`config.mk`:
```
export PLATFORM = asap7
export DESIGN_NAME = mpp_exec_unit_flat
export DESIGN_NICKNAME = d
export VERILOG_FILES = /design/src/rtl/mpp_pkg.sv /design/src/rtl/mpp_exec_unit_if.sv /design/src/rtl/mpp_alu.sv /design/src/rtl/mpp_exec_unit.sv /design/src/flat_wrapper.sv
export SDC_FILE = /design/constraint.sdc
export NUM_CORES = 1
export LEC_CHECK = 0
export BUFFER_PORTS_ARGS = -buffer_cell BUFx2_ASAP7_75t_R
export CAP_MARGIN = 20
export CORE_ASPECT_RATIO = 0.8
export CORE_MARGIN = 0.5
export CORE_UTILIZATION = 55
export CORNER = TC
export CTS_CLUSTER_DIAMETER = 10
export DETAILED_ROUTE_END_ITERATION = 8
export PLACE_DENSITY = 0.73
export SLEW_MARGIN = 5
export SYNTH_ARGS = -nofsm -noshare
export SYNTH_HDL_FRONTEND = slang
export SYNTH_SLANG_ARGS = --single-unit
```
`constraint.sdc`:
```
# times in ps, capacitances in fF
create_clock -name clk -period 358 [get_ports clk]
set_input_delay 35.8 -clock clk [delete_from_list [all_inputs] [get_ports clk]]
set_output_delay 35.8 -clock clk [all_outputs]
set_load 10 [all_outputs]
```
`src/rtl/mpp_pkg.sv`:
```
// Shared definitions for the mpp execution unit: opcodes, ALU function codes,
// FSM state encoding and the multi-cycle opcode classifier.
package mpp_pkg;
  localparam int OP_W  = 4;
  localparam int ALU_W = 3;

  localparam logic [OP_W-1:0] OP_NOP  = 4'd0;
  localparam logic [OP_W-1:0] OP_LDI  = 4'd1;
  localparam logic [OP_W-1:0] OP_LDR  = 4'd2;
  localparam logic [OP_W-1:0] OP_STR  = 4'd3;
  localparam logic [OP_W-1:0] OP_ALU  = 4'd4;
  localparam logic [OP_W-1:0] OP_PUSH = 4'd5;
  localparam logic [OP_W-1:0] OP_POP  = 4'd6;
  localparam logic [OP_W-1:0] OP_IN   = 4'd7;
  localparam logic [OP_W-1:0] OP_OUT  = 4'd8;

  localparam logic [ALU_W-1:0] ALU_ADD = 3'd0;
  localparam logic [ALU_W-1:0] ALU_SUB = 3'd1;
  localparam logic [ALU_W-1:0] ALU_AND = 3'd2;
  localparam logic [ALU_W-1:0] ALU_OR  = 3'd3;
  localparam logic [ALU_W-1:0] ALU_XOR = 3'd4;
  localparam logic [ALU_W-1:0] ALU_NOT = 3'd5;
  localparam logic [ALU_W-1:0] ALU_SHL = 3'd6;
  localparam logic [ALU_W-1:0] ALU_SHR = 3'd7;

  typedef enum logic [1:0] {
    ST_IDLE = 2'd0,
    ST_EXEC = 2'd1,
    ST_WAIT = 2'd2
  } state_t;

  // ALU and POP need a second cycle (operand latch / synchronous stack read).
  function automatic logic is_long(input logic [OP_W-1:0] op);
    return (op == OP_ALU) || (op == OP_POP);
  endfunction
endpackage

```
`src/rtl/mpp_exec_unit_if.sv`:
```
// Command handshake and I/O bundle between the decoder and the execution unit.
interface mpp_exec_unit_if
  import mpp_pkg::*;
#(
  parameter int DATA_W      = 8,
  parameter int NUM_REGS    = 4,
  parameter int STACK_DEPTH = 16
);
  logic                           cmd_valid;
  logic                           cmd_ready;
  logic [OP_W-1:0]                cmd_op;
  logic [$clog2(NUM_REGS)-1:0]    cmd_sel;
  logic [DATA_W-1:0]              cmd_imm;
  logic                           done;
  logic [DATA_W-1:0]              acc;
  logic                           flag_c;
  logic                           flag_z;
  logic [DATA_W-1:0]              in_port;
  logic [DATA_W-1:0]              out_port;
  logic [$clog2(STACK_DEPTH):0]   stack_level;
  logic                           stack_err;

  modport master (
    output cmd_valid, cmd_op, cmd_sel, cmd_imm, in_port,
    input  cmd_ready, done, acc, flag_c, flag_z, out_port, stack_level, stack_err
  );

  modport slave (
    input  cmd_valid, cmd_op, cmd_sel, cmd_imm, in_port,
    output cmd_ready, done, acc, flag_c, flag_z, out_port, stack_level, stack_err
  );
endinterface

```
`src/rtl/mpp_alu.sv`:
```
// Combinational ALU: result, carry/borrow and zero for one function code.
module mpp_alu
  import mpp_pkg::*;
#(
  parameter int DATA_W = 8
) (
  input  logic [ALU_W-1:0]  fn_i,
  input  logic [DATA_W-1:0] a_i,
  input  logic [DATA_W-1:0] b_i,
  output logic [DATA_W-1:0] res_o,
  output logic              c_o,
  output logic              z_o
);
  logic [DATA_W:0] sum;

  // Function select; logic ops always clear carry.
  always_comb begin
    sum   = {1'b0, a_i} + {1'b0, b_i};
    res_o = '0;
    c_o   = 1'b0;
    case (fn_i)
      ALU_ADD: begin res_o = sum[DATA_W-1:0]; c_o = sum[DATA_W]; end
      ALU_SUB: begin res_o = a_i - b_i; c_o = (a_i < b_i); end
      ALU_AND: res_o = a_i & b_i;
      ALU_OR:  res_o = a_i | b_i;
      ALU_XOR: res_o = a_i ^ b_i;
      ALU_NOT: res_o = ~a_i;
      ALU_SHL: begin res_o = {a_i[DATA_W-2:0], 1'b0}; c_o = a_i[DATA_W-1]; end
      ALU_SHR: begin res_o = {1'b0, a_i[DATA_W-1:1]}; c_o = a_i[0]; end
    endcase
  end

  assign z_o = (res_o == '0);
endmodule

```
`src/rtl/mpp_exec_unit.sv`:
```
// mpp execution datapath: accumulator, register bank, C/Z flags, hardware
// stack and output port behind a valid/ready command handshake.
// Optional MPP_EXEC_STACK_GUARD_EN: refuse push-on-full / pop-on-empty and
// raise a sticky stack_err; otherwise the stack pointer wraps.
module mpp_exec_unit
  import mpp_pkg::*;
#(
  parameter int DATA_W      = 8,
  parameter int NUM_REGS    = 4,
  parameter int STACK_DEPTH = 16
) (
  input  logic           clk,
  input  logic           reset_n,
  mpp_exec_unit_if.slave bus
);
  localparam int SW = $clog2(NUM_REGS);
  localparam int PW = $clog2(STACK_DEPTH);
  localparam int LW = PW + 1;

  state_t                          state_q, state_d;
  logic [OP_W-1:0]                 op_q;
  logic [SW-1:0]                   sel_q;
  logic [DATA_W-1:0]               imm_q, acc_q, opnd_q, out_q;
  logic [NUM_REGS-1:0][DATA_W-1:0] regs_q;
  logic                            c_q, z_q, done_q, err_q, pop_ok_q;
  logic [LW-1:0]                   lvl_q, lvl_push, lvl_pop;
  logic [DATA_W-1:0]               mem_q [STACK_DEPTH];
  logic [PW-1:0]                   ptr;
  logic                            accept, sel_ok, push_ok, pop_ok;
  logic [DATA_W-1:0]               reg_rd, alu_res;
  logic                            alu_c, alu_z;

  assign accept = bus.cmd_valid && (state_q == ST_IDLE);
  assign ptr    = lvl_q[PW-1:0];
  assign sel_ok = ({1'b0, sel_q} < (SW+1)'(NUM_REGS));
  assign reg_rd = sel_ok ? regs_q[sel_q] : '0;

`ifdef MPP_EXEC_STACK_GUARD_EN
  assign push_ok  = (lvl_q != LW'(STACK_DEPTH));
  assign pop_ok   = (lvl_q != '0);
  assign lvl_push = lvl_q + 1'b1;
  assign lvl_pop  = lvl_q - 1'b1;
`else
  // Unguarded: level lives in the low PW bits and wraps modulo depth.
  assign push_ok  = 1'b1;
  assign pop_ok   = 1'b1;
  assign lvl_push = {1'b0, PW'(ptr + 1'b1)};
  assign lvl_pop  = {1'b0, PW'(ptr - 1'b1)};
`endif

  mpp_alu #(.DATA_W(DATA_W)) u_alu (
    .fn_i  (imm_q[ALU_W-1:0]),
    .a_i   (acc_q),
    .b_i   (opnd_q),
    .res_o (alu_res),
    .c_o   (alu_c),
    .z_o   (alu_z)
  );

  // FSM state register.
  always_ff @(posedge clk or negedge reset_n)
    if (!reset_n) state_q <= ST_IDLE;
    else          state_q <= state_d;

  // Next state: one EXEC cycle, plus WAIT for the two-cycle opcodes.
  always_comb begin
    state_d = state_q;
    case (state_q)
      ST_IDLE: if (bus.cmd_valid) state_d = ST_EXEC;
      ST_EXEC: state_d = is_long(op_q) ? ST_WAIT : ST_IDLE;
      default: state_d = ST_IDLE;
    endcase
  end

  // Command latch, datapath writeback and retire pulse.
  always_ff @(posedge clk or negedge reset_n) begin
    if (!reset_n) begin
      op_q     <= OP_NOP;
      sel_q    <= '0;
      imm_q    <= '0;
      acc_q    <= '0;
      opnd_q   <= '0;
      out_q    <= '0;
      regs_q   <= '0;
      c_q      <= 1'b0;
      z_q      <= 1'b0;
      done_q   <= 1'b0;
      err_q    <= 1'b0;
      pop_ok_q <= 1'b0;
      lvl_q    <= '0;
    end else begin
      done_q <= 1'b0;
      if (accept) begin
        op_q  <= bus.cmd_op;
        sel_q <= bus.cmd_sel;
        imm_q <= bus.cmd_imm;
      end
      if (state_q == ST_EXEC) begin
        done_q <= !is_long(op_q);
        case (op_q)
          OP_LDI:  acc_q <= imm_q;
          OP_LDR:  acc_q <= reg_rd;
          OP_STR:  if (sel_ok) regs_q[sel_q] <= acc_q;
          OP_ALU:  opnd_q <= reg_rd;
          OP_PUSH: if (push_ok) lvl_q <= lvl_push; else err_q <= 1'b1;
          OP_POP: begin
            pop_ok_q <= pop_ok;
            if (pop_ok) lvl_q <= lvl_pop; else err_q <= 1'b1;
          end
          OP_IN:   acc_q <= bus.in_port;
          OP_OUT:  out_q <= acc_q;
          default: ;
        endcase
      end
      if (state_q == ST_WAIT) begin
        done_q <= 1'b1;
        if (op_q == OP_ALU) begin
          acc_q <= alu_res;
          c_q   <= alu_c;
          z_q   <= alu_z;
        end else if (pop_ok_q) begin
          acc_q <= mem_q[ptr];
        end
      end
    end
  end

  // Stack storage: written by an accepted push, not reset.
  always_ff @(posedge clk)
    if (state_q == ST_EXEC && op_q == OP_PUSH && push_ok) mem_q[ptr] <= acc_q;

  assign bus.cmd_ready   = (state_q == ST_IDLE);
  assign bus.done        = done_q;
  assign bus.acc         = acc_q;
  assign bus.flag_c      = c_q;
  assign bus.flag_z      = z_q;
  assign bus.out_port    = out_q;
  assign bus.stack_level = lvl_q;
  assign bus.stack_err   = err_q;
endmodule

```
`src/flat_wrapper.sv`:
```
// flat-port wrapper written by rule: the top's interface ports become plain ports
module mpp_exec_unit_flat import mpp_pkg::*;
#(
  parameter int DATA_W      = 8,
  parameter int NUM_REGS    = 4,
  parameter int STACK_DEPTH = 16
)
  (clk, reset_n, bus_cmd_valid, bus_cmd_op, bus_cmd_sel, bus_cmd_imm, bus_in_port, bus_cmd_ready, bus_done, bus_acc, bus_flag_c, bus_flag_z, bus_out_port, bus_stack_level, bus_stack_err);
  mpp_exec_unit_if #(.DATA_W(DATA_W), .NUM_REGS(NUM_REGS), .STACK_DEPTH(STACK_DEPTH)) bus_i ();
  input  logic clk;
  input  logic reset_n;
  input wire logic [$bits(bus_i.cmd_valid)-1:0] bus_cmd_valid;
  input wire logic [$bits(bus_i.cmd_op)-1:0] bus_cmd_op;
  input wire logic [$bits(bus_i.cmd_sel)-1:0] bus_cmd_sel;
  input wire logic [$bits(bus_i.cmd_imm)-1:0] bus_cmd_imm;
  input wire logic [$bits(bus_i.in_port)-1:0] bus_in_port;
  output wire logic [$bits(bus_i.cmd_ready)-1:0] bus_cmd_ready;
  output wire logic [$bits(bus_i.done)-1:0] bus_done;
  output wire logic [$bits(bus_i.acc)-1:0] bus_acc;
  output wire logic [$bits(bus_i.flag_c)-1:0] bus_flag_c;
  output wire logic [$bits(bus_i.flag_z)-1:0] bus_flag_z;
  output wire logic [$bits(bus_i.out_port)-1:0] bus_out_port;
  output wire logic [$bits(bus_i.stack_level)-1:0] bus_stack_level;
  output wire logic [$bits(bus_i.stack_err)-1:0] bus_stack_err;
  assign bus_i.cmd_valid = bus_cmd_valid;
  assign bus_i.cmd_op = bus_cmd_op;
  assign bus_i.cmd_sel = bus_cmd_sel;
  assign bus_i.cmd_imm = bus_cmd_imm;
  assign bus_i.in_port = bus_in_port;
  assign bus_cmd_ready = bus_i.cmd_ready;
  assign bus_done = bus_i.done;
  assign bus_acc = bus_i.acc;
  assign bus_flag_c = bus_i.flag_c;
  assign bus_flag_z = bus_i.flag_z;
  assign bus_out_port = bus_i.out_port;
  assign bus_stack_level = bus_i.stack_level;
  assign bus_stack_err = bus_i.stack_err;
  mpp_exec_unit #(.DATA_W(DATA_W), .NUM_REGS(NUM_REGS), .STACK_DEPTH(STACK_DEPTH)) u_core (.clk(clk), .reset_n(reset_n), .bus(bus_i));
endmodule
```
==> flow_summary.toml, run 1 <==
[timing]
rsz0062_at_grt = "true"
hold_viol = 0
finalClockSkew_ps = 7.576
fmax_mhz = 2706
slew_viol_final = 0
min_period_ps = 369.6
tns_ps = -29.26
fin_ws_ps = -11.57
finalSetupViolations = 4
maxSlewHeadroom_pct = 50.32
fin_crit_sh_pct = 103.2
tightest_slew_ps = 159.0

[route]
drtAntennaViolNets = 0
vias_per_cell = 7.610
drt-total-wl_um = 3755
post-route-drc-count = 0
wl_per_cell_um = 2.272
initialDrtViolationCount = 349
dr.pass1.iters = 4
vias = 12580

[logic_synthesis]
yosysTopAreaCell = "DFFHQNx1"
syn_inst = 1326
synth-xor-area-share_pct = 1.887
synth_top_area_share_pct = 21.57
synth.distinct_cells = 49
synthAdderAreaFrac_pct = 1.382
yosysWarnings = 1
synth-simple-area-share_pct = 23.14
synth_compound_area_share_pct = 25.67
ys.flop_type = "DFFHQNx1"
ys_seq_area_share_pct = 39.09
synth_comb_area_leader = "compound AO/OA/AOI/OAI gates"
syn_area_um2 = 173.1
async_flop_share_pct = 38.46
synthTopCellsByArea = "DFFHQNx1 22%, DFFASRHQNx1 18%, NAND2x1 13%, OA21x2 12%, OA211x2 5.5%"
ys_ff_latch = 208
syn_avg_cell_area_um2 = 0.1305

[critical_path]
crit_path_end_kind = "flop"
cpMaxStageDelayCell = "DFFASRHQNx1"
crit_chain = "OA211x2 > OR3x1 > INVx2 > FAx1 > MAJx2 > MAJx2 > MAJx2 > MAJx2 > INVx1 > AO221x1 > OA21x2"
critPathLaunchType = "flop"
path_delay_family = "adder cells"
critical_path_buf_inv_count = 2
crit_type = "flop to flop"
critPathMostFrequentCell = "MAJx2"
slowest_delay_ps = 68
required_ps = 438
critPathArrivalTime_ps = 450
cp_max_fo = 4
ff2ff_path_depth = 11
crit_cells = 11

[pwr]
vdd_drop_max_mv = 6.630
power_mw = 3.510
power_density_nw_per_um2 = 18240
p_leak_nw = 169.8

[finish]
num-fill-cells = 1649
utilization_pct = 62.17
diodes = 0
fin_nets = 1548
final_cell_mix = "250 x NAND2x1, 209 x OA21x2, 128 x DFFHQNx1, 124 x INVx1, 102 x BUFx2"
postLayoutCellArea_um2 = 192.4
fin_cells = 1653
layout-drive-gt1-share_pct = 40.99
final_common_cell = "NAND2x1"
area_growth_pct = 11.17

[place]
globalplace.congestion = 0.5683
dp_cells = 1548
dpl-instance-area_um2 = 181.3
portBuffers = 48
hpwl_um = 2588

[status]
outcome = "finished with violations"
violations = "setup timing"

[job]
maxCapViolCount = 0

[clock_tree]
numCtsBuffers = 25
cts_max_level = 1
clk_pin_slew_ps = 17
cts_tree = "built"
cts_sinks = 208
cts_buffer_depth = 3
cts_root_buffer = "BUFx4"
clock_latency_ps = 100

[die]
start_util_pct = 55.92
dieArea_um2 = 351.4
core_area_um2 = 309.5
die_w_um = 20.83
row_count = 58
die-height_um = 16.87
io_pins = 51

[grt]
grt_max_degree = 65
grt_first_pass_wirelength_um = 5811
grt_pass1_vias = 11040
grt_use_total_pct = 12.97
globalRoute.totalOverflow = 0

[worst_hold_path]
whs_path_depth = 5
hp-class = "primary input to flop"
-- logic make-up after synthesis --
group           after synthesis
xor+xnor                     20
other cells                   2
compound gates              412
flops                       208
fa+ha+maj                    16
simple gates                437
buf+inv                     231
-- repair_timing --
item,in CTS,in global routing
setup endpoints to repair,7,12
pin swaps,7,4
hold buffers,49,3
endpoints found under the hold margin,50,4
setup buffers,4,5
gates cloned,0,0
gates resized for setup,7,9
-- final cells by class --
type / count / area, µm² / area share, %
tie: 82 / 3.587 / 1.864
multi-input combinational: 885 / 90.13 / 46.84
timing repair buffer: 184 / 15.40 / 8.002
inverter: 133 / 5.963 / 3.099
clock buffer: 42 / 6.109 / 3.175
sequential: 208 / 67.65 / 35.16
clock inverter: 3 / 0.1895 / 0.09851
tap: 116 / 3.383 / 1.758
-- Yosys cell counts, types with 2 or more instances --
master       count
OR3x1           56
OA22x2           2
AND2x2          25
OA21x2         209
AO221x1          4
XOR2x2           3
AND2x4           8
MAJx2           12
OR2x2           18
FAx1             4
OA31x2           3
OA222x2          2
AO21x1          61
AND3x4           2
DFFHQNx1       128
OAI21x1         11
BUFx3           29
AO31x2           2
NAND2x1        250
AO32x1          16
AOI211x1         2
AOI21x1          5
INVx2            8
NAND2x2          8
DFFASRHQNx1     80
BUFx4f           6
AND4x1          10
OR5x1            3
NOR2x1          34
AOI22x1          3
XNOR2x2         13
OR4x1            7
BUFx12f          3
AND3x1          12
XNOR2x1          4
BUFx6f          12
OA211x2         81
INVx1          125
BUFx2           48
AO22x1           8
-- power breakdown --
group / total, mW / switching, mW / internal (mW)
combinational: 1.90 / 1.00 / 0.899
sequential: 1.04 / 0.118 / 0.927
clock: 0.563 / 0.249 / 0.314
-- sequential cells by signal (all words and copies together), names as in the netlist --
register	cells
u_core.bus.flag_z	1
u_core.bus.out_port	8
u_core.sel_q	2
u_core.bus.stack_level	4
u_core.bus.acc	8
u_core.bus.done	1
u_core.mem_q	128
u_core.bus.flag_c	1
u_core.regs_q	32
u_core.state_q	2
u_core.imm_q	8
u_core.pop_ok_q	1
u_core.op_q	4
u_core.opnd_q	8
-- worst reg2reg max path, delay by kind of cell (launching register included) --
kind | cells | stage delay, ps
compound gates | 3 | 91
flops | 1 | 68
fa+ha+maj | 5 | 138
buf+inv | 2 | 21
simple gates | 1 | 33
-- layer usage --
metal | part of all wire (%) | routed length [µm] | global-route usage [%] | vias to the layer above
M1 | - | - | - | 4745
M2 | 41 | 1533 | 34.60 | 6942
M3 | 45 | 1698 | 24.36 | 802
M4 | 12 | 442 | 2.960 | 90
M5 | 2.1 | 80 | 1.901 | 0
M6 | 0 | 0 | 0 | 0
M7 | 0 | 0 | 0 | -
-- stage by stage --
step,hold slack (ps),worst slack [ps]
finish,7.242,-11.57
global route,0.1903,-21.22
CTS,1.477,-14.15
detailed placement,48.08,-21.77
global placement,47.69,-16.78
floorplan,14.64,-41.52
-- path summary, 6_finish.rpt --
path                                  endpoint  slack [ps]                 from
min reg2reg                u_core.mem_q[14][4]          65  u_core.mem_q[14][4]
max reg2reg                  u_core.bus.flag_c         -12    u_core.bus.acc[1]
min in group asynchronous     u_core.regs_q[8]          15              reset_n
min                            u_core.imm_q[4]           7       bus_cmd_imm[4]
max in group asynchronous    u_core.bus.flag_z         284              reset_n
max                          u_core.bus.flag_c         -12    u_core.bus.acc[1]
(Power assumes the default switching activity.)
==> run 2: changes to the inputs <==
--- a/config.mk
+++ b/config.mk
@@ -7,13 +7,15 @@
 export LEC_CHECK = 0
 export BUFFER_PORTS_ARGS = -buffer_cell BUFx2_ASAP7_75t_R
 export CAP_MARGIN = 20
+export CELL_PAD_IN_SITES_DETAIL_PLACEMENT = 1
+export CELL_PAD_IN_SITES_GLOBAL_PLACEMENT = 1
 export CORE_ASPECT_RATIO = 0.8
 export CORE_MARGIN = 0.5
-export CORE_UTILIZATION = 55
+export CORE_UTILIZATION = 45
 export CORNER = TC
 export CTS_CLUSTER_DIAMETER = 10
 export DETAILED_ROUTE_END_ITERATION = 8
-export PLACE_DENSITY = 0.73
+export PLACE_DENSITY = 0.74
 export SLEW_MARGIN = 5
 export SYNTH_ARGS = -nofsm -noshare
 export SYNTH_HDL_FRONTEND = slang
==> run 2 against run 1 <==
  * The run still ends with setup timing unresolved
  * Highest routed layer unchanged
  * Register-to-register slack worse by 2 ps
  * Worst setup slack worse by 1.8 ps
  * Via count fell by 0.33%
  * Final cell count down 2.2%
  * First-iteration DRC count down 44%
  * Die area rose by 21%
==> flow_summary.toml, run 2 (synthesis results as in run 1) <==
[critical_path]
ff2ff_path_depth = 11
critPathArrivalTime_ps = 433
cp_max_fo = 4
critPathLaunchType = "flop"
required_ps = 420
crit_type = "flop to flop"
r2r_setup_slack_ps = -13
crit_path_end_kind = "flop"
rr_startpoint = "u_core.opnd_q[1]"
reg2reg_to = "u_core.bus.flag_c"

[clock_tree]
clk_pin_slew_ps = 17
cts_buffer_depth = 3
clock_latency_ps = 84
cts_max_level = 1
numCtsBuffers = 15
cts_sinks = 208
cts_root_buffer = "BUFx8"
cts_tree = "built"

[pwr]
swShare_pct = 40.29
pwr-share-comb_pct = 53.8
clockPowerShare_pct = 16.2
internal-power_mw = 2.091
p_leak_nw = 167.5
p_switching_mw = 1.411
power_density_nw_per_um2 = 18410
power_mw = 3.502
vdd_drop_max_mv = 11.35
pwr-share-seq_pct = 30.0

[finish]
diodes = 0
fin_nets = 1509
area_growth_pct = 9.906
layout-drive-gt1-share_pct = 39.05
reg.largest.list = "u_core.mem_q x128, u_core.regs_q x32"
largest_register = "u_core.mem_q"
num-fill-cells = 2560
largest_reg_flops = 128
final_cell_mix = "250 x NAND2x1, 209 x OA21x2, 128 x DFFHQNx1, 124 x INVx1, 81 x OA211x2"
multiInputGateArea_um2 = 90.13
fin_cells = 1616
final_common_cell = "NAND2x1"
final-seq-area_um2 = 67.65

[grt]
grt_use_total_pct = 11.58
grt_first_pass_wirelength_um = 6263
globalRoute.totalOverflow = 0
grt_pass1_vias = 11180
grt_max_degree = 65

[status]
violations = "setup timing"
outcome = "finished with violations"

[die]
die_w_um = 22.93
start_util_pct = 45.80
dieArea_um2 = 425.1
io_pins = 51
row_count = 64
die-height_um = 18.54
core_area_um2 = 377.9

[worst_hold_path]
hp-class = "primary input to async pin"

[route]
drtAntennaViolNets = 0
vias = 12540
drt-total-wl_um = 4119
vias_per_cell = 7.758
wl_per_cell_um = 2.549
initialDrtViolationCount = 195
dr.pass1.iters = 4
post-route-drc-count = 0

[timing]
fin_crit_sh_pct = 103.7
fmax_mhz = 2693
maxSlewHeadroom_pct = 55.61
min_period_ps = 371.3
fin_ws_ps = -13.32
finalClockSkew_ps = 8.340
tightest_slew_ps = 142.1
finalSetupViolations = 4
hold_viol = 0
rsz0062_at_grt = "true"
slew_viol_final = 0

[place]
globalplace.congestion = 0.6232
dp_cells = 1556
hpwl_um = 2887
portBuffers = 48

[job]
maxCapViolCount = 0
==> run 2: layout make-up <==
cell class	instances	share of cell area, %
clock inverter	7	0.6592
timing repair buffer	155	6.959
tie	82	1.885
tap	128	1.962
inverter	133	3.127
clock buffer	18	2.460
sequential	208	35.56
multi-input combinational	885	47.38
==> run 2: through the flow <==
step | setup slack (ps) | instance area, µm² | TNS (ps) | util, % | hold slack (ps)
after floorplan | -41.52 | 176.6 | -102.9 | - | 14.64
after detailed placement | -19.85 | 181.6 | -40.37 | 48.05 | 49.08
after global routing | -24.46 | 190.2 | -59.82 | 50.34 | 4.097
after CTS | -14.88 | 190.2 | -25.45 | 50.32 | 4.015
after global placement | -17.36 | 181.6 | -26.58 | 48.05 | 48.43
final | -13.32 | 190.2 | -29.97 | 50.34 | 6.135
==> run 2: power groups by stage <==
stage	logic, mW	registers, mW	clock network (mW)
floorplan	1.58	1.05	0
global placement	1.85	1.07	0
detailed placement	1.86	1.07	0
CTS	1.88	1.05	0.570
global route	1.96	1.06	0.589
finish	1.88	1.05	0.567
==> run 2: routing by layer <==
layer	wire length, µm	share of wire (%)	global-route usage [%]	vias to the layer above
M7	0	0	0	-
M3	1880	46	21.65	638
M2	1797	44	31.46	7170
M5	62	1.5	1.312	0
M6	0	0	0	0
M4	378	9.2	2.185	70
M1	-	-	-	4659
==> run 2: worst max path at each step <==
stage | startpoint | to | slack (ps) | cells after the start
after floorplan | u_core.bus.acc[1] | u_core.bus.flag_c | -42 | 12
after global placement | u_core.opnd_q[2] | u_core.bus.flag_c | -17 | 11
after detailed placement | u_core.opnd_q[2] | u_core.bus.flag_c | -20 | 11
after CTS | u_core.bus.acc[1] | u_core.bus.flag_c | -15 | 11
after global routing | u_core.opnd_q[1] | u_core.bus.flag_c | -24 | 11
final | u_core.opnd_q[1] | u_core.bus.flag_c | -13 | 11
==> run 2: critical path: stages (launching register included) <==
cell         delay, ps
DFFASRHQNx1         69
OA211x2             48
OR3x1               32
INVx2               11
FAx1                21
MAJx2               33
MAJx2               28
MAJx2               27
MAJx2               27
INVx1                9
AO221x1             24
OA21x2              21
==> run 2: timing repair <==
item | in CTS | in global routing
gates cloned | 0 | 0
setup endpoints to repair | 6 | 7
hold endpoints to repair | 31 | 0
gates resized for setup | 2 | 3
pin swaps | 8 | 2
setup buffers | 3 | 0
hold buffers | 32 | 0
==> run 3: changes to the inputs <==
--- a/config.mk
+++ b/config.mk
@@ -11,11 +11,11 @@
 export CELL_PAD_IN_SITES_GLOBAL_PLACEMENT = 1
 export CORE_ASPECT_RATIO = 0.8
 export CORE_MARGIN = 0.5
-export CORE_UTILIZATION = 45
+export CORE_UTILIZATION = 50
 export CORNER = TC
 export CTS_CLUSTER_DIAMETER = 10
 export DETAILED_ROUTE_END_ITERATION = 8
-export PLACE_DENSITY = 0.74
+export PLACE_DENSITY = 0.78
 export SLEW_MARGIN = 5
 export SYNTH_ARGS = -nofsm -noshare
 export SYNTH_HDL_FRONTEND = slang
==> constraint.sdc (replaced) <==
# times in ps, capacitances in fF
create_clock -name clk -period 420 [get_ports clk]
set_input_delay 42 -clock clk [delete_from_list [all_inputs] [get_ports clk]]
set_output_delay 42 -clock clk [all_outputs]
set_load 10 [all_outputs]
==> run 3 against run 2 <==
  * The run now ends clean
  * Sequential power down 14%
  * Critical endpoint unchanged
  * First-iteration DRC count is 29% higher
  * Critical path depth did not move
  * Combinational power down 18%
  * Non-clock buffer count shrank 14
==> flow_summary.toml, run 3 (synthesis results as in run 1) <==
[status]
outcome = "finished, final reports clean"

[finish]
largest_reg_flops = 128
final_cell_mix = "250 x NAND2x1, 209 x OA21x2, 128 x INVx1, 128 x DFFHQNx1, 106 x BUFx2"
largest_register = "u_core.mem_q"
layout-drive-gt1-share_pct = 39.02
reg.largest.list = "u_core.mem_q x128, u_core.regs_q x32"
area_growth_pct = 8.946
fin_nets = 1506
final_common_cell = "NAND2x1"
diodes = 0

[die]
die_w_um = 21.80
start_util_pct = 50.68
core_area_um2 = 341.5
row_count = 61
dieArea_um2 = 384.6
die-height_um = 17.64
io_pins = 51

[route]
post-route-drc-count = 0
wl_m4_um = 448
drt-total-wl_um = 4100
vias_per_cell = 7.781
vias = 12570
initialDrtViolationCount = 251
wl_m2_um = 1721
wl_per_cell_um = 2.537
dr.pass1.iters = 4
drtAntennaViolNets = 0
wl_m3_um = 1861

[critical_path]
cp_max_fo = 7
slowest_delay_ps = 77
critPathLaunchType = "flop"
critPathArrivalTime_ps = 476
r2r_setup_slack_ps = 24
rr_startpoint = "u_core.opnd_q[2]"
crit_type = "flop to flop"
cpMaxStageDelayCell = "DFFASRHQNx1"
reg2reg_to = "u_core.bus.flag_c"
crit_chain = "OA222x2 > OR3x1 > INVx1 > FAx1 > MAJx2 > MAJx2 > MAJx2 > MAJx2 > INVx1 > AO221x1 > OA21x2"
ff2ff_path_depth = 11
critPathMostFrequentCell = "MAJx2"
crit_path_end_kind = "flop"
required_ps = 500

[job]
maxCapViolCount = 0

[timing]
min_period_ps = 396.2
slew_viol_final = 0
tightest_slew_ps = 165.5
hold_ws_ps = 13.32
fmax_mhz = 2524
finalClockSkew_ps = 8.257
tns_ps = 0
rsz0062_at_grt = "false"
fin_crit_sh_pct = 94.33
finalSetupViolations = 0
maxSlewHeadroom_pct = 48.27
hold_viol = 0

[clock_tree]
clk_pin_slew_ps = 16
cts_resized = 0
cts_max_level = 1
cts_root_buffer = "BUFx4"
cts_buffer_depth = 3
post-cts-setup-buffers = 0
cts_sinks = 208
numCtsBuffers = 26
clock_latency_ps = 101
cts_tree = "built"
cts_hold_buf = 48

[worst_hold_path]
hp-class = "primary input to flop"
min_from = "bus_cmd_imm[7]"
whs_path_depth = 5
hold_end = "u_core.imm_q[7]"

[place]
hpwl_um = 2794
portBuffers = 48
globalplace.congestion = 0.6062

[grt]
grt_first_pass_wirelength_um = 6254
globalRoute.totalOverflow = 0
grt_use_total_pct = 12.88
grt_max_degree = 67
grt_pass1_vias = 11320

[pwr]
vdd_drop_max_mv = 6.202
p_leak_nw = 164.1
power_density_nw_per_um2 = 15580
[run 3: changes by cell type in the layout (fill, tap and decap cells not counted), moves of 3 or more]
cell	before	now
BUFx4	0	6
BUFx6f	11	3
BUFx2	79	106
INVx1	124	128
BUFx3	63	40
BUFx16f	12	0
BUFx4f	4	1
BUFx8	3	23
[run 3: area by class of cell]
class / count / area, µm²
Fill cell: 2451 / 153.0
Sequential cell: 208 / 67.65
Tap cell: 122 / 3.558
Timing Repair Buffer: 141 / 11.21
Inverter: 133 / 5.934
Clock inverter: 4 / 0.2041
Clock buffer: 41 / 6.284
Tie cell: 82 / 3.587
Multi-Input combinational cell: 885 / 90.13
[run 3: how the worst max path moves through the flow]
stage / cells past startpoint / from / slack (ps) / endpoint
after global routing: 10 / u_core.opnd_q[2] / 13 / u_core.bus.flag_z
after CTS: 11 / u_core.opnd_q[2] / 26 / u_core.bus.flag_c
after detailed placement: 11 / u_core.opnd_q[2] / 28 / u_core.bus.flag_c
after global placement: 11 / u_core.opnd_q[2] / 30 / u_core.bus.flag_c
final: 11 / u_core.opnd_q[2] / 24 / u_core.bus.flag_c
after floorplan: 12 / u_core.bus.acc[1] / 13 / u_core.bus.flag_c
[run 3: critical path, delay by kind of cell, from the launching register on]
family	cells	cell delay [ps]
simple gates	1	29
flops	1	77
buf+inv	2	22
fa+ha+maj	5	157
compound gates	3	91
[run 3: power breakdown]
| group | switching [mW] | leakage (nW) | total (mW) | internal (mW) |
|---|---|---|---|---|
| logic | 0.840 | 115 | 1.54 | 0.698 |
| clock network | 0.210 | 8.54 | 0.494 | 0.284 |
| registers | 0.116 | 40.8 | 0.907 | 0.790 |
| total | 1.17 | 164 | 2.94 | 1.77 |
[run 3: routing by layer]
layer / global-route usage, % / part of all wire (%)
M6: 0 / 0
M2: 34.03 / 42
M5: 1.728 / 1.7
M7: 0 / 0
M3: 24.66 / 45
M4: 2.634 / 11
[run 3: through the flow]
stage / area, µm² / power [mW] / setup slack (ps) / cells / util (%)
2_1_floorplan: 176.6 / 2.243 / 12.87 / 1406 / -
3_3_place_gp: 178.5 / 2.426 / 29.76 / 1522 / 52.27
3_5_place_dp: 178.5 / 2.436 / 27.58 / 1522 / 52.27
4_1_cts: 188.5 / 2.938 / 25.81 / 1615 / 55.19
5_1_grt: 188.6 / 3.030 / 12.75 / 1616 / 55.21
6_report: 188.6 / 2.938 / 23.83 / 1616 / 55.21
